--- src/rtl/m8_frame_sequencer.sv ---
// m8_frame_sequencer: paces the M8 word filler.
// - Opens one word slot every WORD_DIV clocks.
// - Issues a single-cycle fetch strobe together with the read pointer.
// - Captures the filler word and offers it downstream over valid/ready.
// - Tracks frame boundaries, a completed-frame count and slot overruns.
// Optional build macro SYNC_MARKER_EN: when defined, word 0 of each frame is
// replaced by SYNC_WORD. The filler is still strobed, so its counters stay aligned.
module m8_frame_sequencer #(
   parameter int                WORDS_PER_FRAME = 1024,
   parameter int                PTR_W           = 10,
   parameter int                DATA_W          = 12,
   parameter int                WORD_DIV        = 64,
   parameter logic [DATA_W-1:0] SYNC_WORD       = 12'hFA5
) (
   input  logic              clk,
   input  logic              reset,
   input  logic              enable,
   input  logic              clrErr,
   output logic              bufGetWord,
   output logic [PTR_W-1:0]  bufRdPointer,
   input  logic [DATA_W-1:0] dataWord,
   output logic [DATA_W-1:0] wordOut,
   output logic              wordValid,
   input  logic              wordReady,
   output logic              frameStart,
   output logic [15:0]       frameCnt,
   output logic              overrun
);

   localparam int               CNT_W    = (WORD_DIV > 1) ? $clog2(WORD_DIV) : 1;
   localparam logic [CNT_W-1:0] LAST_CNT = CNT_W'(WORD_DIV - 1);
   localparam logic [PTR_W-1:0] LAST_PTR = PTR_W'(WORDS_PER_FRAME - 1);

   // Reject parameter sets the sequencer cannot honour: slot too short for the
   // four-state word sequence, or a pointer too narrow for the frame.
   if (WORD_DIV < 4 || (2 ** PTR_W) < WORDS_PER_FRAME || $bits(SYNC_WORD) != DATA_W) begin : g_cfg_check
      $error("m8_frame_sequencer: illegal parameter set");
   end

   typedef enum logic [1:0] {
      IDLE    = 2'd0,
      ISSUE   = 2'd1,
      CAPTURE = 2'd2,
      OFFER   = 2'd3
   } state_t;

   state_t              state;
   logic [CNT_W-1:0]    slotCnt;
   logic                slotTick;
   logic [DATA_W-1:0]   capWord;

   // Pointer advance with wrap at the last word of the frame.
   function automatic logic [PTR_W-1:0] ptr_next(input logic [PTR_W-1:0] p);
      return (p == LAST_PTR) ? '0 : p + PTR_W'(1);
   endfunction

   assign slotTick = enable && (slotCnt == LAST_CNT);

`ifdef SYNC_MARKER_EN
   assign capWord = (bufRdPointer == '0) ? SYNC_WORD : dataWord;
`else
   assign capWord = dataWord;
`endif

   // Slot timer: free-runs 0..WORD_DIV-1 while enabled, parked at 0 otherwise.
   always_ff @(posedge clk or negedge reset) begin
      if (!reset) begin
         slotCnt <= '0;
      end else if (!enable || slotTick) begin
         slotCnt <= '0;
      end else begin
         slotCnt <= slotCnt + CNT_W'(1);
      end
   end

   // Word FSM with registered strobe, pointer, output word and status flags.
   always_ff @(posedge clk or negedge reset) begin
      if (!reset) begin
         state        <= IDLE;
         bufGetWord   <= 1'b0;
         bufRdPointer <= '0;
         wordOut      <= '0;
         wordValid    <= 1'b0;
         frameStart   <= 1'b0;
         frameCnt     <= '0;
         overrun      <= 1'b0;
      end else begin
         // Strobes are single-cycle by construction: only IDLE->ISSUE raises them.
         bufGetWord <= 1'b0;
         frameStart <= 1'b0;

         // A slot that arrives while a word is still in flight is dropped, not
         // queued; a new overrun outranks a simultaneous clear.
         if (slotTick && state != IDLE) begin
            overrun <= 1'b1;
         end else if (clrErr) begin
            overrun <= 1'b0;
         end

         case (state)
            IDLE: begin
               if (slotTick) begin
                  state      <= ISSUE;
                  bufGetWord <= 1'b1;
                  frameStart <= (bufRdPointer == '0);
               end else if (!enable) begin
                  bufRdPointer <= '0;
               end
            end
            ISSUE: begin
               state <= CAPTURE;
            end
            CAPTURE: begin
               wordOut   <= capWord;
               wordValid <= 1'b1;
               state     <= OFFER;
            end
            OFFER: begin
               if (wordReady) begin
                  wordValid    <= 1'b0;
                  bufRdPointer <= ptr_next(bufRdPointer);
                  if (bufRdPointer == LAST_PTR) begin
                     frameCnt <= frameCnt + 16'd1;
                  end
                  state <= IDLE;
               end
            end
            default: begin
               state <= IDLE;
            end
         endcase
      end
   end

endmodule

--- config.mk ---
export PLATFORM = asap7
export DESIGN_NAME = m8_frame_sequencer
export DESIGN_NICKNAME = d
export VERILOG_FILES = /design/src/rtl/m8_frame_sequencer.sv
export SDC_FILE = /design/constraint.sdc
export NUM_CORES = 1
export LEC_CHECK = 0
export ABC_AREA = 1
export ABC_CLOCK_PERIOD_IN_PS = 193
export BUFFER_PORTS_ARGS = -buffer_cell BUFx4_ASAP7_75t_R
export CORE_UTILIZATION = 50
export CORNER = BC
export CTS_BUF_LIST = BUFx4_ASAP7_75t_R BUFx8_ASAP7_75t_R
export DETAILED_ROUTE_END_ITERATION = 10
export PLACE_DENSITY = 0.81
export SLEW_MARGIN = 5
export SYNTH_ARGS = -nofsm -noshare
export SYNTH_HDL_FRONTEND = slang
export SYNTH_SLANG_ARGS = --single-unit
--- constraint.sdc ---
# times in ps, capacitances in fF
create_clock -name clk -period 193 [get_ports clk]
set_clock_uncertainty 10 [all_clocks]
set_input_delay 19.3 -clock clk [delete_from_list [all_inputs] [get_ports clk]]
set_output_delay 19.3 -clock clk [all_outputs]
set_load 2 [all_outputs]
Word-level counts from Yosys, hierarchy flattened

Cells that the tools add are included.

$add $sub $neg: 3
Equality and inequality tests: 9
Mux-type cells: 17
Reduce and logical (&&, ||, !) cells: 14

Operator list:

| cell                  | count |
|---|---|
| $mux 10               | 4 |
| $pmux 10 s2           | 1 |
| $add 16x1->16 const B | 1 |
| $add 10x1->10 const B | 1 |
| $eq 10x10->1 const B  | 1 |
| $logic_not 10->1      | 1 |
| $ne 2x2->1 const B    | 4 |
| $pmux 2 s4            | 1 |
| $reduce_bool 2->1     | 4 |
| $mux 1                | 7 |
| $add 6x1->6 const B   | 1 |
| $eq 6x6->1 const B    | 1 |
| $mux 6                | 1 |
| $eq 2x2->1 const B    | 2 |
| $mux 2                | 2 |
| $reduce_and 2->1      | 2 |
| $reduce_and 4->1      | 1 |
| $reduce_and 3->1      | 1 |
| $eq 2x1->1 const B    | 1 |
| $logic_and 1x1->1     | 2 |
| $logic_not 2->1       | 1 |
| $pmux 1 s2            | 1 |
| $logic_not 1->1       | 1 |
| $logic_or 1x1->1      | 1 |

Register bits after elaboration: 50
Bits of input ports: 17
Output and inout port bits: 42
Logic and storage cells: 52

Longest topological paths before layout

Gate-level depths: netlist of the first run.

Word-level depth: 4
Gate-level depth with buffers: 8
Depth with buffers taken out: 8

Least setup slack after synthesis of the first run

No wires, ideal clock.

Path type: reg-to-reg
Start: register bufRdPointer[3]
End: register frameCnt[13]
Setup time: 15.0 ps
Data arrival time: 177.2 ps
Data required time: 168.0 ps
Setup slack: -9.2 ps
Stages on the path, launching flop included: 8
Path buffers: 0
Clock period less this slack: 202.2 ps
Path through: DFFASRHQNx1 > NOR2x2 > NAND2x2 > NOR2x2 > NAND2x2 > NOR3x2 > AND2x2 > NOR2x2

Cells in the longest elaborated chain, start to end: 2

Ends and longest elaborated chain:

| element                    | line | text |
|---|---|---|
| start: declaration         | 20   | `output logic [PTR_W-1:0] bufRdPointer,` |
| start signal: assignment   | 121  | `bufRdPointer <= ptr_next(bufRdPointer);` |
| $eq 10x10->1               | 122  | `if (bufRdPointer == LAST_PTR) begin` |
| $reduce_and 3->1 (no line) | -    |  |
| end signal: assignment     | 123  | `frameCnt <= frameCnt + 16'd1;` |
| end: declaration           | 26   | `output logic [15:0] frameCnt,` |

No other way between the ends.
A chain may end at the register's enable or synchronous reset.

Worst setup path after layout of the first run

Start: register state[1]
End: register bufRdPointer[9]

Cells in the longest elaborated chain, start to end: 3
Elaborated cells between the ends (all ways): 8
Those cells by class: eq/ne (4); mux (1); reduce/logical (3)

Ends and longest elaborated chain:

| element                                                   | line | text |
|---|---|---|
| start: declaration                                        | 47   | `state_t state;` |
| start signal: assignment                                  | 79   | `state <= IDLE;` |
| start signal: assignment                                  | 103  | `state <= ISSUE;` |
| start signal: assignment                                  | 111  | `state <= CAPTURE;` |
| $eq 2x2->1 or $logic_not 2->1 (tied branches)             | 100  | `case (state)` |
| $ne 2x2->1 (no line) or $reduce_bool 2->1 (tied branches) | -    |  |
| $reduce_and 4->1 (no line)                                | -    |  |

Parallel ways exist; a longest one is shown, timed or not.

==> out/results.tsv, run 1 <==
stage	metric	value	unit
outcome	outcome	finished clean	
yosys	synthXorXnorAreaFrac	3.56	%
drt	drt-pass1-iter-count	4	
yosys	synth-async-reset-ratio	100	%
drt	routed_via_density	5.70	
yosys	synth_top_area_share	46.8	%
clock_tree	tritoncts	built	
clock_tree	numCtsBuffers	5	
sta	min_period_over_period	98.4	%
placement	gp_congestion	0.528	
yosys	synth_commonest_cells	INVx1 (54), DFFASRHQNx1 (50), NOR2x1 (36)	
setup_path	rr_endpoint	bufRdPointer[9]	
setup_path	cp_max_fo	7	
finish	final_util	71.5	%
drt	routedWlPerCell	1.46	um
setup_path	critPathArrivalTime	210	ps
drt	wirelength	782	um
yosys	synth_cell_types	28	
yosys	synth.area.top_cells	DFFASRHQNx1 (47%), NOR2x1 (7.8%), NAND2x1 (7.1%)	
placement	dp_hpwl	563	um
floorplan	die_height	11	um
global_routing	grt_pass1_wl	1.28	mm
sta	max_freq	5270	MHz
finish	nets	485	
worst_hold_path	hold_path.class	in2reg	
setup_path	rrSetupSlack	3	ps
drt	vias	3050	
clock_tree	worstSkewPairLatency	43	ps
drt	ant_nets	0	
placement	portBuffers	58	
yosys	synthCells	288	
floorplan	rows	33	
clock_tree	ctsLongestPathBuffers	2	
yosys	synthAdderAreaFrac	0	%
sta	min_period	190	ps
drt	drc_errors	0	
finish	antenna_cells	0	
yosys	post_synth_and_or_nand_nor_area_fraction	28.4	%
sta	relSlewSlack	49.9	%
floorplan	start_util	50.7	%
global_routing	grt.total_usage	8.00	%
clock_tree	cts_root_buf	BUFx4	
drt	wl_m2	286	um
worst_hold_path	hp-start	wordReady	
yosys	synth.largest_area_cell	DFFASRHQNx1	
setup_path	end_kind	flop	
sta	setup_viol	0	
power	total_power	1440	uW
setup_path	critPathLaunch	state[1]	
yosys	yosysMostFrequentCell	INVx1	
finish	drive_above_1_share	38.0	%
drt	drt-initial-drc-count	41	
power	ir_worst_vdd	6.67	mV
setup_path	start_kind	flop	
sta	setup_tns	0	ps
floorplan	die-width	11	um
global_routing	grt_remaining_overflow	0	
sta	fin_ws	3.18	ps
drt	m3_length	407	um
clock_tree	cts.sinks	50	
sta	hold_viol_final	0	
power	p_per_area	25200	mW/mm^2
finish	multi_input_area	18.6	um^2
setup_path	critPathRequiredTime	213	ps
finish	fillCellCount	422	
yosys	ys_seq_elements	50	
clock_tree	clk_pin_slew	20	ps
worst_hold_path	min_to	state[0]	
yosys	ys_seq_area_share	46.8	%
drt	wl_m4	64	um
global_routing	grt_max_degree	51	
placement	place_ws	1.63	ps
floorplan	io_pins	59	
finish	syn2layout_area_growth	41.0	%
sta	drv_slew	0	
yosys	ys.flop_type	DFFASRHQNx1	
flow_run	cap_violations	0	
setup_path	r2r_cells	9	
sta	tightest_slew	160	ps
global_routing	grt_pass1_vias	2940	
yosys	synth_comb_area_leader	simple AND/OR/NAND/NOR gates	
finish	seq_area	19.0	um^2
setup_path	worst_r2r_startpoint	state[1]	
power	p_leak	0.0318	uW
floorplan	dieArea	121	um^2
yosys	synth_area	40.5	um^2
clock_tree	htree_num_levels	2	
floorplan	core_area	79.9	um^2
yosys	yosys_warnings	1	
yosys	synth-compound-area-share	13.6	%
worst_hold_path	worstHoldPathCells	4	
setup_path	path_class	reg2reg	
sta	whs	4.82	ps
yosys	postSynthAreaPerCell	0.141	um^2
[critical path, stage by stage (launching register included)]
cell         delay, ps
DFFASRHQNx1         48
BUFx3               18
NOR2x2              10
INVx3                8
NOR2x1               9
AO21x1              19
AOI21x1             15
BUFx6f              20
NOR2x2               8
AOI21x1             10
[cell usage in the layout, fill, tap and decap left out, drive strengths merged]
cell | Yosys | layout
BUF | 5 | 136
INV | 58 | 59
DFFASRHQN | 50 | 50
TIEHI | 1 | 50
NOR2 | 43 | 43
NAND2 | 38 | 38
AO21 | 19 | 19
AND3 | 14 | 14
OAI21 | 13 | 13
AOI21 | 13 | 13
XOR2 | 8 | 8
AND2 | 7 | 7
NOR3 | 5 | 5
OA21 | 4 | 4
NAND3 | 3 | 3
OAI22 | 2 | 2
AND5 | 1 | 1
AND4 | 1 | 1
AO32 | 1 | 1
XNOR2 | 1 | 1
OR4 | 1 | 1
[per-stage QoR]
stage	std cells	cell area (um^2)
2_1_floorplan	337	42.7
3_3_place_gp	477	52.1
3_5_place_dp	477	52.1
4_1_cts	521	55.6
5_1_grt	535	57.1
6_report	535	57.1
[layout make-up]
cell class / count / area share [%]
inverter: 58 / 4.57
tie: 50 / 3.83
multi-input combinational: 174 / 32.6
tap: 66 / 3.37
sequential: 50 / 33.2
timing repair buffer: 129 / 20.9
clock inverter: 1 / 0.102
clock buffer: 7 / 1.38
[worst max-delay path by stage]
stage / cells past startpoint / end / slack [ps]
2_1_floorplan: 7 / frameCnt[13] / -9
6_report: 9 / bufRdPointer[9] / 3
5_1_grt: 7 / frameCnt[4] / -2
4_1_cts: 9 / bufRdPointer[9] / 2
3_3_place_gp: 9 / bufRdPointer[9] / 5
3_5_place_dp: 8 / bufRdPointer[1] / 2
[logic make-up after synthesis]
| logic type | Yosys count |
|---|---|
| compound gates | 52 |
| xor+xnor | 9 |
| buf+inv | 63 |
| flops | 50 |
| other cells | 1 |
| simple gates | 113 |
[per-layer routing]
layer	share of wire, %	vias up	track usage (%)
M5	3.1	0	2.09
M3	52	154	17.3
M4	8.2	34	2.48
M1	-	1192	-
M7	0	-	0
M6	0	0	0
M2	37	1670	17.0
[state kept, by name, summed over array words and instances, names as in the netlist]
register and flops:
overrun 1, frameCnt 16, bufGetWord 1, wordValid 1, wordOut 12, frameStart 1, state 2, slotCnt 6
bufRdPointer 10
[power breakdown]
group / leakage (uW) / switching [uW] / internal, uW
combinational: 0.0257 / 377 / 377
sequential: 0.00542 / 65.5 / 403
clock: 0.000641 / 120 / 99.6
total: 0.0318 / 562 / 879
[repair_timing]
action | CTS | global route
cloned | 0 | 2
pin swaps | 0 | 3
hold buffers | 31 | 0
gates resized for setup | 0 | 8
endpoints found under the hold margin | 72 | 0
setup buffers | 5 | 12
endpoints found under the setup margin | 4 | 21
(Power assumes the default switching activity.)
==> inputs of run 2 (changes only) <==
Settings changed: GPL_TIMING_DRIVEN set to 0, HOLD_SLACK_MARGIN set to 15.0.
==> run 2 against run 1 <==
Compared with the run above: largest power group unchanged; critical path depth is 3 lower; non-clock buffer count rose by 17; utilization up 1.6 points; count of clock-buffer cells in the layout down 2.
==> out/results.tsv, run 2 (same netlist as run 1, synthesis figures left out) <==
stage	metric	value	unit	change
outcome	outcome	finished clean		
floorplan	start_util	50.7	%	unchanged
global_routing	grt_remaining_overflow	0		unchanged
sta	min_period_over_period	99.9	%	+1.6 points
clock_tree	tritoncts	built		
power	p_clk_share	14.2	%	-1.0 points
drt	routedWlPerCell	1.50	um	+2.9%
clock_tree	ctsLongestPathBuffers	2		unchanged
clock_tree	clk_pin_slew	22	ps	+2 ps
power	p_per_area	25300	mW/mm^2	+0.33%
flow_run	cap_violations	0		unchanged
clock_tree	htree_num_levels	2		unchanged
finish	largest_reg_flops	16		unchanged
global_routing	grt_pass1_vias	3012		+2.4%
clock_tree	cts_root_buf	BUFx4		
setup_path	rrSetupSlack	0.1	ps	-3 ps
setup_path	path_class	reg2reg		
floorplan	io_pins	59		unchanged
drt	wirelength	832	um	+6.4%
finish	fin_cells	553		+3.4%
setup_path	critPathRequiredTime	214	ps	about the same
setup_path	cp_max_fo	10		+3
worst_hold_path	hold_path.class	in2async		
finish	mostFrequentLayoutCells	BUFx4 (63), INVx1 (54), BUFx2 (50), DFFASRHQNx1 (50), TIEHIx1 (50)		
power	total_power	1480	uW	+2.6%
global_routing	grt_max_degree	51		unchanged
finish	seq_area	19.0	um^2	unchanged
floorplan	rows	33		unchanged
setup_path	critPathArrivalTime	214	ps	+4 ps
sta	rsz0062_at_grt	true		
drt	ant_nets	0		unchanged
finish	regMostFlops	frameCnt		
placement	portBuffers	58		unchanged
sta	hold_viol_final	0		unchanged
global_routing	grtUsagem2	19.6	%	+2.5 points
clock_tree	worstSkewPairLatency	45	ps	about the same
floorplan	die-width	11	um	unchanged
sta	max_freq	5180	MHz	-1.6%
drt	drt-pass1-iter-count	4		unchanged
power	seqPwrFrac	31.3	%	-1.2 points
sta	drv_slew	0		unchanged
finish	final_util	73.1	%	+1.6 points
clock_tree	numCtsBuffers	5		unchanged
power	switching_share	40.6	%	+1.6 points
sta	min_period	193	ps	+3.04 ps
power	switchingPower	600	uW	+6.8%
finish	drive_above_1_share	40.0	%	+2.1 points
finish	nets	503		+3.7%
finish	multi_input_area	18.9	um^2	+1.3%
sta	tightest_slew	181	ps	+21.0 ps
power	internal-power	878	uW	-0.13%
finish	largest_registers	frameCnt: 16 flops, wordOut: 12 flops, bufRdPointer: 10 flops		
power	p_leak	0.0321	uW	+0.92%
setup_path	start_kind	flop		
sta	relSlewSlack	43.3	%	-6.6 points
floorplan	dieArea	121	um^2	unchanged
global_routing	use_m3	18.4	%	+1.1 points
placement	place_inst	461		-3.4%
finish	final_common_cell	BUFx4		
global_routing	use_m4	1.98	%	-0.50 points
finish	antenna_cells	0		unchanged
drt	routed_via_density	5.62		-1.4%
global_routing	grt_pass1_wl	1.38	mm	+8.0%
floorplan	core_area	79.9	um^2	unchanged
finish	syn2layout_area_growth	44.1	%	
placement	gp_congestion	0.518		-1.9%
power	ir_worst_vdd	8.04	mV	+21%
floorplan	die_height	11	um	unchanged
drt	drt-initial-drc-count	93		+130%
finish	fillCellCount	389		-7.8%
sta	setup_viol	0		unchanged
drt	vias	3109		+1.9%
clock_tree	cts.sinks	50		unchanged
drt	drc_errors	0		unchanged
placement	dp_hpwl	531	um	-5.7%
global_routing	busiest_layer	M2		
sta	whs	15.5	ps	+10.7 ps
power	combPwrFrac	54.5	%	+2.2 points
global_routing	grt.total_usage	8.68	%	+0.68 points
setup_path	end_kind	flop		
## run 2: cell types whose count changed in the layout (fill, tap and decap cells not counted)
cell	previous run	this run
NOR3x2	2	3
BUFx8	1	0
BUFx6f	5	3
INVx4	0	1
BUFx4	64	63
NOR2x2	9	8
NOR2x1	34	35
BUFx5	0	1
INVx5	0	1
BUFx2	32	50
## run 2: cell type report
cell class / count / share of cell area, %
well taps: 66 / 3.30
inverters: 58 / 4.47
multi-input cells: 175 / 32.3
repair buffers: 141 / 21.5
clock buffers: 5 / 0.874
plain buffers: 5 / 0.949
tie cells: 50 / 3.75
clock inverters: 3 / 0.425
flip-flops and latches: 50 / 32.5
## run 2: path summary, 6_finish.rpt
kind,from,end,cells past startpoint
max in group asynchronous,reset,bufRdPointer[6],3
worst max-delay path,bufRdPointer[1],frameCnt[0],6
worst min register to register,frameCnt[5],frameCnt[5],1
min in group clk,dataWord[6],wordOut[6],5
worst min-delay path,reset,frameCnt[8],3
worst max register to register,bufRdPointer[1],frameCnt[0],6
## run 2: per-layer routing
| metal | wire length [um] | share of wire (%) |
|---|---|---|
| M2 | 302 | 36 |
| M3 | 432 | 52 |
| M4 | 71 | 8.5 |
| M5 | 25 | 3.0 |
| M6 | 0 | 0 |
| M7 | 0 | 0 |
## run 2: worst max-delay path, stage by stage (launching register included)
cell and delay, ps:
DFFASRHQNx1 52, NOR2x2 16, NAND2x2 16, NOR3x1 15, NAND3x1 21, BUFx6f 21, XOR2x2 26
## run 2: repair_timing
item	CTS	global route
gates cloned	2	0
endpoints found under the hold margin	74	0
hold buffers	47	0
pin swaps	3	9
resized for setup	3	3
setup buffers	28	7
setup endpoints to repair	26	18
## run 2: power by group through the flow
stage | combinational [uW] | sequential (uW) | clock, uW
6_report | 806 | 463 | 209
5_1_grt | 839 | 468 | 221
2_1_floorplan | 432 | 485 | 0
3_5_place_dp | 609 | 494 | 0
4_1_cts | 782 | 465 | 210
3_3_place_gp | 604 | 493 | 0
## run 2: stage by stage
stage | setup TNS (ps) | instance area [um^2] | setup slack (ps)
after floorplan | -42.6 | 42.7 | -9.22
after global placement | -243 | 50.6 | -25.0
after detailed placement | -279 | 50.6 | -26.2
after CTS | 0 | 57.7 | 0.122
after global routing | -28.8 | 58.4 | -4.72
final | 0 | 58.4 | 0.132
==> inputs of run 3 (changes only) <==
Settings changed: BUFFER_PORTS_ARGS -buffer_cell BUFx4_ASAP7_75t_R to unset, DONT_BUFFER_PORTS set to 1, HOLD_SLACK_MARGIN 15.0 to unset, PLACE_DENSITY 0.81 to 0.74, SLEW_MARGIN 5 to unset.
==> run 3 against run 2 <==
Compared with the run above: the flow now finishes with violations (negative hold slack); non-clock buffer count fell by 49; fmax grew 2.0%; cell count shrank 8.9%; critical path depth increased by 1; count of clock-buffer cells in the layout grew 1; via count shrank 4.4%; sequential cell count unchanged; design area shrank 8.5%; register-to-register slack better by 4 ps; global-route usage shrank 0.46 points; hold slack worse by 17 ps; sequential share of layout area grew 3.0 points; critical path type unchanged; largest cell class is now multi-input gates; largest power group unchanged.
==> out/results.tsv, run 3 (same netlist as run 1, synthesis figures left out) <==
stage	metric	value	unit	change
outcome	outcome	finished, violations left		
outcome	violations	negative hold slack		
setup_path	start_kind	flop		
setup_path	end_kind	flop		
power	ir_worst_vdd	8.54	mV	+6.2%
sta	min_period_over_period	98.0	%	-2.0 points
floorplan	rows	33		unchanged
drt	wirelength	807	um	-3.0%
clock_tree	htree_num_levels	2		unchanged
sta	whs	-1.65	ps	-17.1 ps
sta	drv_slew	0		unchanged
global_routing	grt_max_degree	51		unchanged
drt	drt-initial-drc-count	41		-56%
sta	hold_viol_final	1		+1
setup_path	cp_max_fo	10		unchanged
drt	wl_m4	81	um	+14%
finish	antenna_cells	0		unchanged
sta	rsz0062_at_grt	true		
clock_tree	ctsLongestPathBuffers	2		unchanged
setup_path	path_class	reg2reg		
finish	largest_registers	frameCnt: 16 flops, wordOut: 12 flops, bufRdPointer: 10 flops		
floorplan	die_height	11	um	unchanged
drt	routed.top_layer	M5		
clock_tree	cts_root_buf	BUFx4		
power	p_leak	0.0269	uW	-16%
finish	fin_cells	504		-8.9%
setup_path	crit_chain	NOR2x1 -> NAND2x2 -> NOR3x1 -> NAND3x1 -> BUFx3 -> NAND2x1 -> OAI21x1		
drt	vias	2973		-4.4%
global_routing	grt.total_usage	8.22	%	-0.46 points
drt	routedWlPerCell	1.60	um	+6.4%
floorplan	start_util	50.7	%	unchanged
clock_tree	clk_pin_slew	22	ps	about the same
finish	drive_above_1_share	33.8	%	-6.3 points
finish	largest_reg_flops	16		unchanged
sta	tightest_slew	178	ps	-2.98 ps
finish	final_common_cell	BUFx2		
placement	dp_hpwl	507	um	-4.6%
global_routing	grt_pass1_vias	2837		-5.8%
sta	max_freq	5290	MHz	+2.0%
sta	setup_viol	0		unchanged
floorplan	dieArea	121	um^2	unchanged
floorplan	io_pins	59		unchanged
flow_run	cap_violations	0		unchanged
drt	ant_nets	0		unchanged
finish	regMostFlops	frameCnt		
finish	mostFrequentLayoutCells	BUFx2 (64), INVx1 (54), DFFASRHQNx1 (50), TIEHIx1 (50), NOR2x1 (33)		
finish	seq_area	19.0	um^2	unchanged
sta	relSlewSlack	44.2	%	+0.93 points
drt	wl_m2	265	um	-12%
worst_hold_path	hold_path.class	in2async		
setup_path	max_stage_delay	48	ps	-4 ps
clock_tree	numCtsBuffers	5		unchanged
clock_tree	cts.sinks	50		unchanged
setup_path	critPathArrivalTime	210	ps	-4 ps
drt	drt-pass1-iter-count	3		-1
clock_tree	tritoncts	built		
drt	drc_errors	0		unchanged
global_routing	grt_remaining_overflow	0		unchanged
finish	fillCellCount	412		+5.9%
placement	place_inst	403		-13%
drt	routed_via_density	5.90		+4.9%
finish	multi_input_area	19.0	um^2	+0.93%
setup_path	cpMaxStageDelayCell	DFFASRHQNx1		
finish	nets	454		-9.7%
setup_path	critPathRequiredTime	213	ps	about the same
sta	min_period	189	ps	-3.77 ps
floorplan	core_area	79.9	um^2	unchanged
global_routing	grt_pass1_wl	1.29	mm	-6.5%
power	p_per_area	26800	mW/mm^2	+5.8%
clock_tree	worstSkewPairLatency	44	ps	about the same
placement	portBuffers	0		-100%
placement	gp_congestion	0.524		+1.2%
finish	syn2layout_area_growth	31.8	%	
drt	m3_length	426	um	-1.4%
floorplan	die-width	11	um	unchanged
## run 3: stage by stage
| step | cell area [um^2] | power (uW) | util, % | setup WS [ps] | TNS [ps] |
|---|---|---|---|---|---|
| 3_3_place_gp | 44.7 | 964 | 55.9 | -25.1 | -251 |
| 4_1_cts | 52.3 | 1370 | 65.5 | 0.103 | 0 |
| 5_1_grt | 53.4 | 1480 | 66.8 | -1.73 | -3.83 |
| 2_1_floorplan | 42.7 | 917 | - | -9.22 | -42.6 |
| 3_5_place_dp | 44.7 | 967 | 55.9 | -25.8 | -285 |
| 6_report | 53.4 | 1430 | 66.8 | 3.90 | 0 |
## run 3: worst max-delay path, delay by kind of cell (launching register included)
| family | cells | cell delay (ps) |
|---|---|---|
| buf+inv | 1 | 28 |
| simple gates | 5 | 79 |
| flops | 1 | 48 |
| compound gates | 1 | 7 |
## run 3: where the power goes
group	leakage, uW	internal (uW)	total, uW	switching (uW)
Combinational	0.0209	340	748	408
Clock	0.000631	91.5	220	129
Sequential	0.00542	403	462	59.1
## run 3: final timing paths
kind	start	to	cells past startpoint	slack (ps)
max in group asynchronous	reset	slotCnt[1]	2	129
min in group clk	dataWord[6]	wordOut[6]	4	0.2
setup / recovery	bufRdPointer[4]	frameCnt[9]	7	4
hold / removal	reset	wordOut[3]	2	-2
setup reg to reg	bufRdPointer[4]	frameCnt[9]	7	4
hold reg to reg	frameCnt[5]	frameCnt[5]	1	30
## run 3: layout make-up
cell class | instances | area share, %
clock buffer | 6 | 1.28
tap | 66 | 3.60
multi-input combinational | 175 | 35.6
buffer | 5 | 0.983
timing repair buffer | 92 | 13.7
inverter | 58 | 4.92
clock inverter | 2 | 0.273
tie | 50 | 4.10
sequential | 50 | 35.5
## run 3: timing repair
action	CTS	global route
hold endpoints to repair	77	1
cloned	1	1
setup buffers	23	8
endpoints found under the setup margin	26	19
hold buffers	60	1
pin swaps	5	4
resized for setup	3	6
## run 3: per-layer routing
layer	global-route usage, %	vias up
M1	-	1133
M2	16.5	1622
M3	18.2	177
M4	2.84	41
M5	2.37	0
M6	0	0
M7	0	-
